<file path="src/rtl/acl_kernel_clk_ctrl_master.sv">
// Avalon-MM master for the kernel clock block's ctrl slave: single-beat commands,
// credit-bounded pipelined reads, and a timeout drain that synthesizes error responses.
module acl_kernel_clk_ctrl_master #(
    parameter int ADDR_W      = 11,
    parameter int DATA_W      = 32,
    parameter int MAX_PENDING = 4,
    parameter int TIMEOUT     = 1023
) (
    input  logic                                clk_clk,
    input  logic                                reset_reset_n,
    input  logic                                cmd_valid,
    output logic                                cmd_ready,
    input  logic                                cmd_write,
    input  logic [ADDR_W-1:0]                   cmd_address,
    input  logic [DATA_W-1:0]                   cmd_writedata,
    input  logic [DATA_W/8-1:0]                 cmd_byteenable,
    output logic                                rsp_valid,
    input  logic                                rsp_ready,
    output logic [DATA_W-1:0]                   rsp_readdata,
    output logic                                rsp_error,
    output logic [ADDR_W-1:0]                   ctrl_address,
    output logic [DATA_W-1:0]                   ctrl_writedata,
    output logic [DATA_W/8-1:0]                 ctrl_byteenable,
    output logic                                ctrl_write,
    output logic                                ctrl_read,
    output logic                                ctrl_burstcount,
    output logic                                ctrl_debugaccess,
    input  logic                                ctrl_waitrequest,
    input  logic [DATA_W-1:0]                   ctrl_readdata,
    input  logic                                ctrl_readdatavalid,
    output logic [$clog2(MAX_PENDING):0]        pending_count,
    output logic                                timeout_err,
    input  logic                                err_clear
);

    localparam int BE_W  = DATA_W / 8;
    localparam int PCW   = $clog2(MAX_PENDING) + 1;
    localparam int PTR_W = (MAX_PENDING > 1) ? $clog2(MAX_PENDING) : 1;
    localparam int TW    = (TIMEOUT > 0) ? $clog2(TIMEOUT + 1) : 1;
    localparam logic [TW-1:0]    TO_LAST   = TW'((TIMEOUT > 0) ? (TIMEOUT - 1) : 0);
    localparam logic [PCW:0]     CREDIT    = (PCW + 1)'(MAX_PENDING);
    localparam logic [PTR_W-1:0] PTR_LAST  = PTR_W'(MAX_PENDING - 1);

    typedef enum logic [1:0] {
        S_IDLE  = 2'd0,
        S_ISSUE = 2'd1,
        S_DRAIN = 2'd2
    } state_e;

    state_e              state_q, state_d;
    logic                cmd_ready_q, cmd_ready_d;
    logic [ADDR_W-1:0]   ctrl_address_q, ctrl_address_d;
    logic [DATA_W-1:0]   ctrl_writedata_q, ctrl_writedata_d;
    logic [BE_W-1:0]     ctrl_byteenable_q, ctrl_byteenable_d;
    logic                ctrl_write_q, ctrl_write_d;
    logic                ctrl_read_q, ctrl_read_d;
    logic                hold_write_q, hold_write_d;
    logic [PCW-1:0]      pending_q, pending_d;
    logic [TW-1:0]       cnt_q, cnt_d;
    logic                timeout_err_q, timeout_err_d;

    // Each FIFO entry is {error, data}.
    logic [DATA_W:0]     fifo_mem_q [MAX_PENDING];
    logic [DATA_W:0]     fifo_mem_d [MAX_PENDING];
    logic [PTR_W-1:0]    wr_ptr_q, wr_ptr_d;
    logic [PTR_W-1:0]    rd_ptr_q, rd_ptr_d;
    logic [PCW-1:0]      fifo_count_q, fifo_count_d;

    logic                acc_read;
    logic                rdv_live;
    logic                rdv_drop;
    logic                drain_step;
    logic                push;
    logic                pop;
    logic                fire;
    logic                credit_ok;
    logic [PCW:0]        credit_sum;
    logic [DATA_W:0]     push_entry;
    logic [DATA_W:0]     head;

    function automatic logic [PTR_W-1:0] ptr_next(input logic [PTR_W-1:0] p);
        return (p == PTR_LAST) ? '0 : p + 1'b1;
    endfunction

    always_comb begin
        acc_read   = ctrl_read_q && !ctrl_waitrequest;
        rdv_live   = ctrl_readdatavalid && (state_q != S_DRAIN) && (pending_q != '0);
        rdv_drop   = ctrl_readdatavalid && !rdv_live;
        drain_step = (state_q == S_DRAIN) && (pending_q != '0);
        push       = rdv_live || drain_step;
        push_entry = drain_step ? {1'b1, {DATA_W{1'b0}}} : {1'b0, ctrl_readdata};
        pop        = rsp_valid && rsp_ready;
        // Credit counts both in-flight reads and buffered responses, so the FIFO cannot overflow.
        credit_sum = {1'b0, pending_q} + {1'b0, fifo_count_q};
        credit_ok  = credit_sum < CREDIT;
        // A return in the same cycle clears the counter, so it beats the timeout.
        fire       = (TIMEOUT > 0) && (state_q != S_DRAIN) && (pending_q != '0) &&
                     !ctrl_readdatavalid && (cnt_q == TO_LAST);
    end

    always_comb begin
        cnt_d = cnt_q + 1'b1;
        if ((TIMEOUT == 0) || (state_q == S_DRAIN) || (pending_q == '0) ||
            ctrl_readdatavalid || fire) begin
            cnt_d = '0;
        end

        timeout_err_d = timeout_err_q;
        if (err_clear) timeout_err_d = 1'b0;
        if (fire || rdv_drop) timeout_err_d = 1'b1;

        pending_d = pending_q;
        if (acc_read && !(rdv_live || drain_step)) begin
            pending_d = pending_q + 1'b1;
        end else if (!acc_read && (rdv_live || drain_step)) begin
            pending_d = pending_q - 1'b1;
        end
    end

    always_comb begin
        fifo_mem_d   = fifo_mem_q;
        wr_ptr_d     = wr_ptr_q;
        rd_ptr_d     = rd_ptr_q;
        fifo_count_d = fifo_count_q;
        if (push) begin
            fifo_mem_d[wr_ptr_q] = push_entry;
            wr_ptr_d             = ptr_next(wr_ptr_q);
        end
        if (pop) rd_ptr_d = ptr_next(rd_ptr_q);
        if (push && !pop) fifo_count_d = fifo_count_q + 1'b1;
        else if (!push && pop) fifo_count_d = fifo_count_q - 1'b1;
    end

    always_comb begin
        state_d           = state_q;
        ctrl_address_d    = ctrl_address_q;
        ctrl_writedata_d  = ctrl_writedata_q;
        ctrl_byteenable_d = ctrl_byteenable_q;
        ctrl_write_d      = ctrl_write_q;
        ctrl_read_d       = ctrl_read_q;
        hold_write_d      = hold_write_q;

        case (state_q)
            S_IDLE: begin
                if (cmd_valid && cmd_ready_q) begin
                    ctrl_address_d    = cmd_address;
                    ctrl_writedata_d  = cmd_writedata;
                    ctrl_byteenable_d = cmd_byteenable;
                    hold_write_d      = cmd_write;
                    ctrl_write_d      = cmd_write;
                    ctrl_read_d       = !cmd_write && credit_ok;
                    state_d           = S_ISSUE;
                end
            end
            S_ISSUE: begin
                if ((ctrl_read_q || ctrl_write_q) && !ctrl_waitrequest) begin
                    ctrl_write_d = 1'b0;
                    ctrl_read_d  = 1'b0;
                    state_d      = S_IDLE;
                end else if (!hold_write_q && !ctrl_read_q) begin
                    ctrl_read_d = credit_ok;
                end
            end
            S_DRAIN: begin
                if (pending_d == '0) state_d = S_IDLE;
            end
            default: state_d = S_IDLE;
        endcase

        // Timeout recovery abandons any command still held in the issue register.
        if (fire) begin
            state_d      = S_DRAIN;
            ctrl_write_d = 1'b0;
            ctrl_read_d  = 1'b0;
        end

        cmd_ready_d = (state_d == S_IDLE);
    end

    always_ff @(posedge clk_clk or negedge reset_reset_n) begin
        if (!reset_reset_n) begin
            state_q           <= S_IDLE;
            cmd_ready_q       <= 1'b0;
            ctrl_address_q    <= '0;
            ctrl_writedata_q  <= '0;
            ctrl_byteenable_q <= '0;
            ctrl_write_q      <= 1'b0;
            ctrl_read_q       <= 1'b0;
            hold_write_q      <= 1'b0;
            pending_q         <= '0;
            cnt_q             <= '0;
            timeout_err_q     <= 1'b0;
            wr_ptr_q          <= '0;
            rd_ptr_q          <= '0;
            fifo_count_q      <= '0;
            for (int i = 0; i < MAX_PENDING; i++) fifo_mem_q[i] <= '0;
        end else begin
            state_q           <= state_d;
            cmd_ready_q       <= cmd_ready_d;
            ctrl_address_q    <= ctrl_address_d;
            ctrl_writedata_q  <= ctrl_writedata_d;
            ctrl_byteenable_q <= ctrl_byteenable_d;
            ctrl_write_q      <= ctrl_write_d;
            ctrl_read_q       <= ctrl_read_d;
            hold_write_q      <= hold_write_d;
            pending_q         <= pending_d;
            cnt_q             <= cnt_d;
            timeout_err_q     <= timeout_err_d;
            wr_ptr_q          <= wr_ptr_d;
            rd_ptr_q          <= rd_ptr_d;
            fifo_count_q      <= fifo_count_d;
            fifo_mem_q        <= fifo_mem_d;
        end
    end

    assign head             = fifo_mem_q[rd_ptr_q];
    assign rsp_valid        = (fifo_count_q != '0);
    assign rsp_error        = rsp_valid && head[DATA_W];
    assign rsp_readdata     = (rsp_valid && !head[DATA_W]) ? head[DATA_W-1:0] : '0;
    assign cmd_ready        = cmd_ready_q;
    assign ctrl_address     = ctrl_address_q;
    assign ctrl_writedata   = ctrl_writedata_q;
    assign ctrl_byteenable  = ctrl_byteenable_q;
    assign ctrl_write       = ctrl_write_q;
    assign ctrl_read        = ctrl_read_q;
    assign ctrl_burstcount  = 1'b1;
    assign ctrl_debugaccess = 1'b0;
    assign pending_count    = pending_q;
    assign timeout_err      = timeout_err_q;

endmodule

</file>
<file path="config.mk">
export PLATFORM = asap7
export DESIGN_NAME = acl_kernel_clk_ctrl_master
export DESIGN_NICKNAME = d
export VERILOG_FILES = /design/src/rtl/acl_kernel_clk_ctrl_master.sv
export SDC_FILE = /design/constraint.sdc
export NUM_CORES = 1
export LEC_CHECK = 0
export BUFFER_PORTS_ARGS = -buffer_cell BUFx2_ASAP7_75t_R
export CAP_MARGIN = 25
export CORE_ASPECT_RATIO = 1.5
export CORE_MARGIN = 2.5
export CORE_UTILIZATION = 25
export CORNER = BC
export DETAILED_ROUTE_END_ITERATION = 6
export GPL_ROUTABILITY_DRIVEN = 1
export PLACE_DENSITY = 0.54
export SLEW_MARGIN = 20
export SYNTH_ARGS = -nofsm -noshare
export SYNTH_HDL_FRONTEND = slang
export SYNTH_SLANG_ARGS = --single-unit
export TNS_END_PERCENT = 10
</file>
<file path="constraint.sdc">
# times in ps, capacitances in fF
create_clock -name clk_clk -period 390 [get_ports clk_clk]
set_input_delay 78 -clock clk_clk [delete_from_list [all_inputs] [get_ports clk_clk]]
set_output_delay 78 -clock clk_clk [all_outputs]
set_load 10 [all_outputs]
</file>
==> results.txt, run 1 <==
Layout Area Growth over Synthesis -> 18.9%
largest net degree at the start of global routing -> 85
M4 Routed Length -> 564 um
area share of the largest cell type after synthesis -> 50.8%
total congestion overflow -> 0
Max Cap Viol -> 0
total length of routed M3 wires -> 1.67 mm
vias after detailed routing -> 10469
Synth area leader -> DFFASRHQNx1
RSZ-0062 raised after global routing -> no
Core Area -> 605 sq um
first-pass GRT wire length -> 5.71 mm
Antenna Nets Post-Route -> 0
CTS tree -> done
Die Y-Extent -> 35.4 um
critical path type -> reg -> out
clk_skew -> 5.45 ps
register area share after synthesis -> 50.8%
mapped cell area -> 154 sq um
Worst Path Max Fanout -> 23
uppermost routed layer -> M5
cts bufs inserted -> 14
die width -> 25.3 um
Yosys warning count -> 1
final core utilization -> 30.2%
arrival time worst endpoint -> 293 ps
clock sinks -> 206
Layout Nets -> 1504
M2 wire length -> 1.42 mm
1st-iter DRT viols -> 234
Clock Path Buffers -> 3
vias in the first global route -> 9749
Max H-tree Level -> 1
Post-DP HPWL -> 2.63 mm
Cells after Synth -> 1076
Synth cell types -> 32
worst min path class -> in -> reg
Static Leak -> 85.4 nW
share of cells above drive strength 1 -> 31.7%
TritonRoute pass-1 iters -> 4
crit path launch type -> register
CP Capture Type -> primary output
row count -> 111
fmax -> 2.70 GHz
starting density of the core -> 25.4%
latest clock arrival within the worst-skew pair -> 63 ps
Top Ports -> 177
clock tree root driver cell -> BUFx8
Yosys reg bits -> 206
hold slack -> 27.8 ps
Final Hold Fails -> 0
DR vias/cell -> 6.36
worst rel slew slack -> 48.9%
DR WL/cell -> 2.31 um
clock slew at reported path FFs -> 14 ps
Worst EP required -> 312 ps
slew of the pin with the lowest slew margin -> 164 ps
ant diodes -> 0
Synth area leaders -> DFFASRHQNx1 (51%), AO21x1 (7.2%), NAND2x1 (6.3%), NOR2x1 (5.9%), OA211x2 (5.1%)
Final setup viols -> 0
Slew Limit Fails -> 0
Post-Route Setup TNS -> 0 ps
cts repair resizes -> 0
IR drop worst, VDD -> 7.61 mV
total track usage -> 4.96%
placer's final routability congestion estimate -> 0.530
period utilisation layout -> 95.0%
status -> completed
Power Density -> 28900 nW/um^2
Avg Cell Area, Syn -> 0.143 sq um
die area -> 893 sq um
Tmin final -> 371 ps
CTS Hold Bufs -> 0
buffers added on ports -> 174
DR DRC count -> 0
total wire length -> 3.80 mm
synth_stat cells, drive strengths merged:
master,count
AND2,40
AND3,61
AND4,4
AO21,153
AO32,2
AOI21,2
AOI221,1
BUF,78
DFFASRHQN,206
INV,131
MAJ,1
NAND2,110
NAND3,1
NOR2,103
NOR3,1
OA21,74
OA211,67
OAI21,3
OR2,5
OR3,11
OR4,6
OR5,1
TIEHI,1
TIELO,1
XNOR2,11
XOR2,2
per-layer routing:
metal	vias to the layer above	GRT usage [%]
M7	-	0
M6	0	0
M5	0	1.44
M4	71	3.49
M3	463	9.08
M2	5966	10.5
M1	3969	-
worst max-delay path, cell delays in order, from the launching register on:
cell	delay, ps
DFFASRHQNx1	43
BUFx6f	17
NAND2x1	6
OA211x2	25
AO21x1	20
NOR2x1	32
BUFx6f	27
OA21x2	21
BUFx2	25
sequential cells by signal, summed over array words and instances (netlist names), 2 cells and up:
register         flops
fifo_mem_q         132
pending_count        3
ctrl_byteenable      4
ctrl_address        11
fifo_count_q         3
rd_ptr_q             2
ctrl_writedata      32
state_q              2
cnt_q               10
wr_ptr_q             2
power by group:
part,internal [W],switching [W]
clock,0.000350,0.000306
sequential,0.00131,0.000266
combinational,0.00123,0.00182
layout make-up:
class / count / area (sq um)
Inverter: 131 / 5.77
Multi-Input combinational cell: 659 / 62.8
Tie cell: 208 / 9.10
Clock inverter: 4 / 0.467
Clock buffer: 19 / 4.83
Sequential cell: 206 / 78.1
Fill cell: 2831 / 422
Tap cell: 222 / 6.47
Timing Repair Buffer: 197 / 15.4
timing repair:
| item | CTS | global route |
|---|---|---|
| setup buffers | 0 | 1 |
| setup endpoints to repair | 0 | 7 |
| endpoints found under the hold margin | 0 | 0 |
path summary, 6_finish.rpt:
path / from / to / slack, ps / cells past startpoint
min in group asynchronous: reset_reset_n / fifo_mem_q[3] / 35 / 1
worst max-delay path: rd_ptr_q[0] / rsp_readdata[5] / 19 / 8
worst max register to register: state_q[1] / fifo_mem_q[114] / 115 / 6
worst min-delay path: cmd_byteenable[0] / ctrl_byteenable[0] / 28 / 2
max in group asynchronous: reset_reset_n / fifo_mem_q[16] / 260 / 2
worst min register to register: fifo_mem_q[27] / fifo_mem_q[27] / 48 / 2
cells by family after synthesis:
logic type               Yosys count  share of synthesized area (%)
AND/OR/NAND/NOR                  343                           19.7
flip-flops                       206                           50.8
adder cells (fa/ha/maj)            1                         0.0853
other                              2                         0.0569
AO/OA/AOI/OAI                    302                           19.6
XOR/XNOR                          13                           1.36
buffers and inverters            209                           8.40
placed cells by master (no fill, tap or decap), types with 3 or more instances in the layout:
master       synthesis  final
BUFx16f              0     12
INVx1              129    129
AO21x2              26     26
AO21x1             127    127
OR4x1                6      5
BUFx2               50    176
OAI21x1              3      3
DFFASRHQNx1        206    206
OR2x2                5      5
AND4x2               0      3
NAND2x1            110    110
OA211x2             67     67
OR3x1               11     11
AND3x1              61     61
BUFx8                0      3
OA21x2              74     74
BUFx6f               6     11
XNOR2x2             11     11
AND2x2              40     40
TIEHIx1              1    207
NOR2x1             103    103
BUFx3               18     12
stage by stage:
stage | cells | total power, W | cell area [sq um] | setup slack [ps]
after floorplan | 1282 | 0.00419 | 163 | 121
after global placement | 1622 | 0.00465 | 177 | 88.9
after detailed placement | 1622 | 0.00466 | 177 | 82.5
after CTS | 1645 | 0.00533 | 183 | 11.7
after global routing | 1646 | 0.00549 | 183 | 6.18
final | 1646 | 0.00528 | 183 | 19.4
Note: power is estimated with default switching activity, not from simulation.
==> inputs of run 2 (changes only) <==
==> constraint.sdc (replaced) <==
# times in ps, capacitances in fF
create_clock -name clk_clk -period 360 [get_ports clk_clk]
set_input_delay 72 -clock clk_clk [delete_from_list [all_inputs] [get_ports clk_clk]]
set_output_delay 72 -clock clk_clk [all_outputs]
set_load 10 [all_outputs]
==> results.txt, run 2 (synthesized netlist as in run 1, its figures left out) <==
Reg power frac -> 29.8% (about the same)
Worst Path Max Fanout -> 128 (+460%)
vias in the first global route -> 9722 (-0.28%)
Final Hold Fails -> 0 (unchanged)
die width -> 25.3 um (unchanged)
1st-iter DRT viols -> 224 (-4.3%)
Post-Route Setup TNS -> 0 ps (unchanged)
fillers -> 2792 (-1.4%)
critical path type -> reg -> out
Post-CTS Setup Bufs -> 0 (unchanged)
Top Ports -> 177 (unchanged)
starting density of the core -> 25.4% (unchanged)
Clock Power Share -> 12.6% (+0.2 points)
clock tree root driver cell -> BUFx8
largest net degree at the start of global routing -> 129 (+52%)
Hold Crit Start -> cmd_byteenable[0]
Pwr Total -> 0.00574 W (+8.6%)
final worst slack -> 7.08 ps (-12.3 ps)
CP Capture Type -> primary output
Final setup viols -> 0 (unchanged)
Layout Nets -> 1506 (+0.13%)
Pint -> 0.00315 W (+8.8%)
total track usage -> 4.92% (-0.038 points)
cts repair resizes -> 0 (unchanged)
CTS Hold Bufs -> 0 (unchanged)
share of cells above drive strength 1 -> 31.9% (+0.14 points)
RSZ-0062 raised after global routing -> yes
Worst R2R Start -> state_q[1]
arrival time worst endpoint -> 281 ps (-12 ps)
cts bufs inserted -> 14 (unchanged)
placer's final routability congestion estimate -> 0.528 (-0.30%)
Static Leak -> 86.3 nW (+1.0%)
total congestion overflow -> 0 (unchanged)
Top reg by flops -> fifo_mem_q
CP max stage delay -> 62 ps (+19 ps)
area of the multi-input gates -> 62.8 sq um (unchanged)
Clock Path Buffers -> 3 (unchanged)
worst rel slew slack -> 42.3% (-6.6 points)
Reg area -> 78.1 sq um (unchanged)
buffers added on ports -> 174 (unchanged)
r2r endpoint -> fifo_mem_q[84]
sw frac -> 45.2% (-0.099 points)
period utilisation layout -> 98.0%
worst min path class -> in -> reg
CTS tree -> done
first-pass GRT wire length -> 5.66 mm (-0.86%)
clock slew at reported path FFs -> 13 ps (-2 ps)
max reg flops -> 132 (unchanged)
Worst Hold End -> ctrl_byteenable[0]
total wire length -> 3.78 mm (-0.42%)
DR DRC count -> 0 (unchanged)
dpl ws -> 76.7 ps (-5.88 ps)
TritonRoute pass-1 iters -> 4 (unchanged)
Max Cap Viol -> 0 (unchanged)
ant diodes -> 0 (unchanged)
Max H-tree Level -> 1 (unchanged)
critical path cell sequence -> BUFx24 -> OA211x2 -> OA21x2 -> BUFx2
Core Area -> 605 sq um (unchanged)
most frequent cells in the layout -> TIEHIx1 (207), DFFASRHQNx1 (206), BUFx2 (173)
row count -> 111 (unchanged)
CP max stage cell -> DFFASRHQNx1
Post-DP HPWL -> 2.60 mm (-1.0%)
die area -> 893 sq um (unchanged)
status -> completed
Hold Path Cell Cnt -> 2 (unchanged)
slew of the pin with the lowest slew margin -> 185 ps (+21.2 ps)
clk_skew -> 6.16 ps (+0.709 ps)
DR WL/cell -> 2.29 um (-0.60%)
Tmin final -> 353 ps
vias after detailed routing -> 10361 (-1.0%)
Die Y-Extent -> 35.4 um (unchanged)
crit path launch type -> register
Worst EP required -> 288 ps (-24 ps)
P_sw -> 0.00260 W (+8.4%)
latest clock arrival within the worst-skew pair -> 64 ps (about the same)
Antenna Nets Post-Route -> 0 (unchanged)
Power Density -> 31300 nW/um^2 (+8.1%)
fmax -> 2.83 GHz
clock sinks -> 206 (unchanged)
DR vias/cell -> 6.28 (-1.2%)
combinational share of power -> 57.6% (-0.2 points)
Layout Area Growth over Synthesis -> 19.5%
flop-to-flop setup slack -> 80 ps (-35 ps)
IR drop worst, VDD -> 8.93 mV (+17%)
most common cell after layout, fill and taps aside -> TIEHIx1
Slew Limit Fails -> 0 (unchanged)
reg2reg path depth -> 5 (-1)
-- run 2: routing by layer --
metal	part of all wire, %	up-vias	global-route usage [%]	routed length, um
M3	45	522	9.24	1700
M7	0	-	0	0
M5	3.0	2	1.25	113
M2	37	5799	10.2	1390
M1	-	3974	-	-
M4	15	64	3.55	577
M6	0	0	0	0
-- run 2: stage by stage --
stage,hold slack (ps),util [%],area (sq um),instances
floorplan,46.3,-,163,1282
global placement,47.8,29.4,178,1625
detailed placement,47.6,29.4,178,1625
CTS,19.2,30.3,184,1649
global route,19.8,30.4,184,1649
finish,23.2,30.4,184,1649
-- run 2: worst max-delay path, delay by kind of cell (launching register included) --
kind | cells | cell delay, ps
AOI/OAI and AO/OA | 2 | 61
buffers and inverters | 2 | 63
DFF | 1 | 62
-- run 2: layout make-up --
type	instances	area share [%]
Clock buffer	18	2.67
Clock inverter	6	0.413
Inverter	131	3.14
Multi-Input combinational cell	659	34.2
Sequential cell	206	42.5
Tap cell	222	3.52
Tie cell	208	4.95
Timing Repair Buffer	199	8.63
-- run 2: worst max-delay path by stage --
stage               startpoint                to
4_1_cts            rd_ptr_q[0]  rsp_readdata[21]
3_3_place_gp       rd_ptr_q[0]  rsp_readdata[21]
3_5_place_dp       rd_ptr_q[0]  rsp_readdata[21]
5_1_grt            rd_ptr_q[0]  rsp_readdata[18]
2_1_floorplan  fifo_count_q[0]  rsp_readdata[10]
6_report           rd_ptr_q[0]  rsp_readdata[18]
-- run 2: power groups by stage --
stage               registers, W  clock network (W)  logic (W)
floorplan                0.00169                  0    0.00284
global placement         0.00173                  0    0.00332
detailed placement       0.00173                  0    0.00333
CTS                      0.00172           0.000740    0.00334
global route             0.00174           0.000765    0.00345
finish                   0.00171           0.000723    0.00331
==> inputs of run 3 (changes only) <==
--- a/config.mk
+++ b/config.mk
@@ -5,7 +5,7 @@
 export SDC_FILE = /design/constraint.sdc
 export NUM_CORES = 1
 export LEC_CHECK = 0
-export BUFFER_PORTS_ARGS = -buffer_cell BUFx2_ASAP7_75t_R
+export BUFFER_PORTS_ARGS = -buffer_cell BUFx4_ASAP7_75t_R
 export CAP_MARGIN = 25
 export CORE_ASPECT_RATIO = 1.5
 export CORE_MARGIN = 2.5
==> results.txt, run 3 (synthesized netlist as in run 1, its figures left out) <==
status -> complete, but fails checks
violated checks -> setup timing
Tmin final -> 409 ps (+55.9 ps)
vias in the first global route -> 9535 (-1.9%)
first-pass GRT wire length -> 5.67 mm (about the same)
Layout Area Growth over Synthesis -> 22.8%
critical path cell sequence -> BUFx10 -> OA211x2 -> OA21x2 -> BUFx4
Top Ports -> 177 (unchanged)
row count -> 111 (unchanged)
DR vias/cell -> 6.34 (+0.84%)
Max H-tree Level -> 1 (unchanged)
placer's final routability congestion estimate -> 0.524 (-0.87%)
fmax -> 2.45 GHz (-14%)
Die Y-Extent -> 35.4 um (unchanged)
Static Leak -> 91.7 nW (+6.3%)
largest net degree at the start of global routing -> 129 (unchanged)
IR drop worst, VDD -> 8.81 mV (-1.4%)
GR peak layer -> M2
final worst slack -> -48.8 ps (-55.9 ps)
Worst R2R Start -> state_q[1]
GR Layer Usage M3 -> 8.99% (-0.25 points)
Final setup viols -> 20 (+20)
clock tree root driver cell -> BUFx8
Max Cap Viol -> 0 (unchanged)
DR WL/cell -> 2.30 um (+0.17%)
Design Area, Final -> 189 sq um (+2.8%)
total congestion overflow -> 0 (unchanged)
max reg flops -> 132 (unchanged)
crit path launch type -> register
Post-DP HPWL -> 2.60 mm (about the same)
die area -> 893 sq um (unchanged)
clock slew at reported path FFs -> 13 ps (about the same)
M4 usage -> 3.30% (-0.25 points)
final core utilization -> 31.2% (+0.84 points)
latest clock arrival within the worst-skew pair -> 63 ps (about the same)
TritonRoute pass-1 iters -> 4 (unchanged)
period utilisation layout -> 114% (+16 points)
most common cell after layout, fill and taps aside -> TIEHIx1
Clock Path Buffers -> 3 (unchanged)
critical path type -> reg -> out
die width -> 25.3 um (unchanged)
clk_skew -> 5.34 ps (-0.814 ps)
Power Density -> 31800 nW/um^2 (+1.8%)
worst min path class -> in -> async
Final Hold Fails -> 0 (unchanged)
most frequent cells in the layout -> TIEHIx1 (207), DFFASRHQNx1 (206), BUFx4 (172)
CTS tree -> done
total wire length -> 3.79 mm (+0.11%)
clock sinks -> 206 (unchanged)
Layout Nets -> 1506 (unchanged)
Slew Limit Fails -> 0 (unchanged)
CP Launch Point -> rd_ptr_q[0]
DR DRC count -> 0 (unchanged)
placed instance area -> 182 sq um (+2.5%)
Worst EP required -> 288 ps (about the same)
buffers added on ports -> 174 (unchanged)
Core Area -> 605 sq um (unchanged)
ant diodes -> 0 (unchanged)
Global Route M2 Usage -> 10.8% (+0.59 points)
arrival time worst endpoint -> 337 ps (+56 ps)
Antenna Nets Post-Route -> 0 (unchanged)
1st-iter DRT viols -> 209 (-6.7%)
Top reg by flops -> fifo_mem_q
Worst Path Max Fanout -> 128 (unchanged)
CP Capture Type -> primary output
worst rel slew slack -> 6.69% (-36 points)
starting density of the core -> 25.4% (unchanged)
slew of the pin with the lowest slew margin -> 299 ps (+114 ps)
cts bufs inserted -> 14 (unchanged)
vias after detailed routing -> 10442 (+0.78%)
CP max stage delay -> 56 ps (-5 ps)
Post-Route Setup TNS -> -566 ps (-566 ps)
share of cells above drive strength 1 -> 32.0% (+0.16 points)
CP max stage cell -> OA211x2
total track usage -> 4.93% (+0.015 points)
==> run 3: worst paths after layout <==
path / end / cells past startpoint / slack (ps)
hold reg to reg: ctrl_writedata[24] / 2 / 48
max in group asynchronous: fifo_mem_q[58] / 2 / 260
setup reg to reg: fifo_mem_q[61] / 6 / 93
min in group clk_clk: ctrl_byteenable[0] / 2 / 27
hold / removal: fifo_mem_q[75] / 1 / 10
setup / recovery: rsp_readdata[22] / 4 / -49
==> run 3: layout make-up <==
type,instances,area [sq um]
Clock buffer,19,5.19
Clock inverter,4,0.569
Fill cell,2793,416
Inverter,131,5.77
Multi-Input combinational cell,660,63.0
Sequential cell,206,78.1
Tap cell,222,6.47
Tie cell,208,9.10
Timing Repair Buffer,198,20.6
==> run 3: what timing repair did <==
action / CTS / global route
cloned: 0 / 1
gates resized for setup: 3 / 5
hold buffers: 0 / 0
setup endpoints to repair: 32 / 23
pin swaps: 0 / 10
setup buffers: 0 / 3
==> run 3: report_power, final <==
part | internal [W] | switching (W) | leakage (nW) | total (W)
Sequential | 0.00142 | 0.000295 | 23.6 | 0.00171
Clock | 0.000411 | 0.000334 | 5.45 | 0.000745
Combinational | 0.00156 | 0.00199 | 62.7 | 0.00355
==> run 3: routing by layer <==
metal	wire length, um	vias to the layer above
M1	-	3974
M2	1460	5909
M3	1670	493
M4	535	66
M5	113	0
M6	0	0
M7	0	-
==> run 3: per-stage QoR <==
step	hold slack [ps]	setup WS (ps)	std cells	power [W]
CTS	5.54	4.53	1644	0.00601
global route	7.69	-38.7	1648	0.00622
global placement	47.7	58.0	1621	0.00525
finish	10.2	-48.8	1648	0.00601
detailed placement	47.8	59.3	1621	0.00526
floorplan	46.3	96.8	1282	0.00454
==> run 3: worst max-delay path: cells and delay by family (launching register included) <==
family                 cells  cell delay [ps]
AO/OA/AOI/OAI              2               75
buffers and inverters      2               55
flip-flops                 1               49
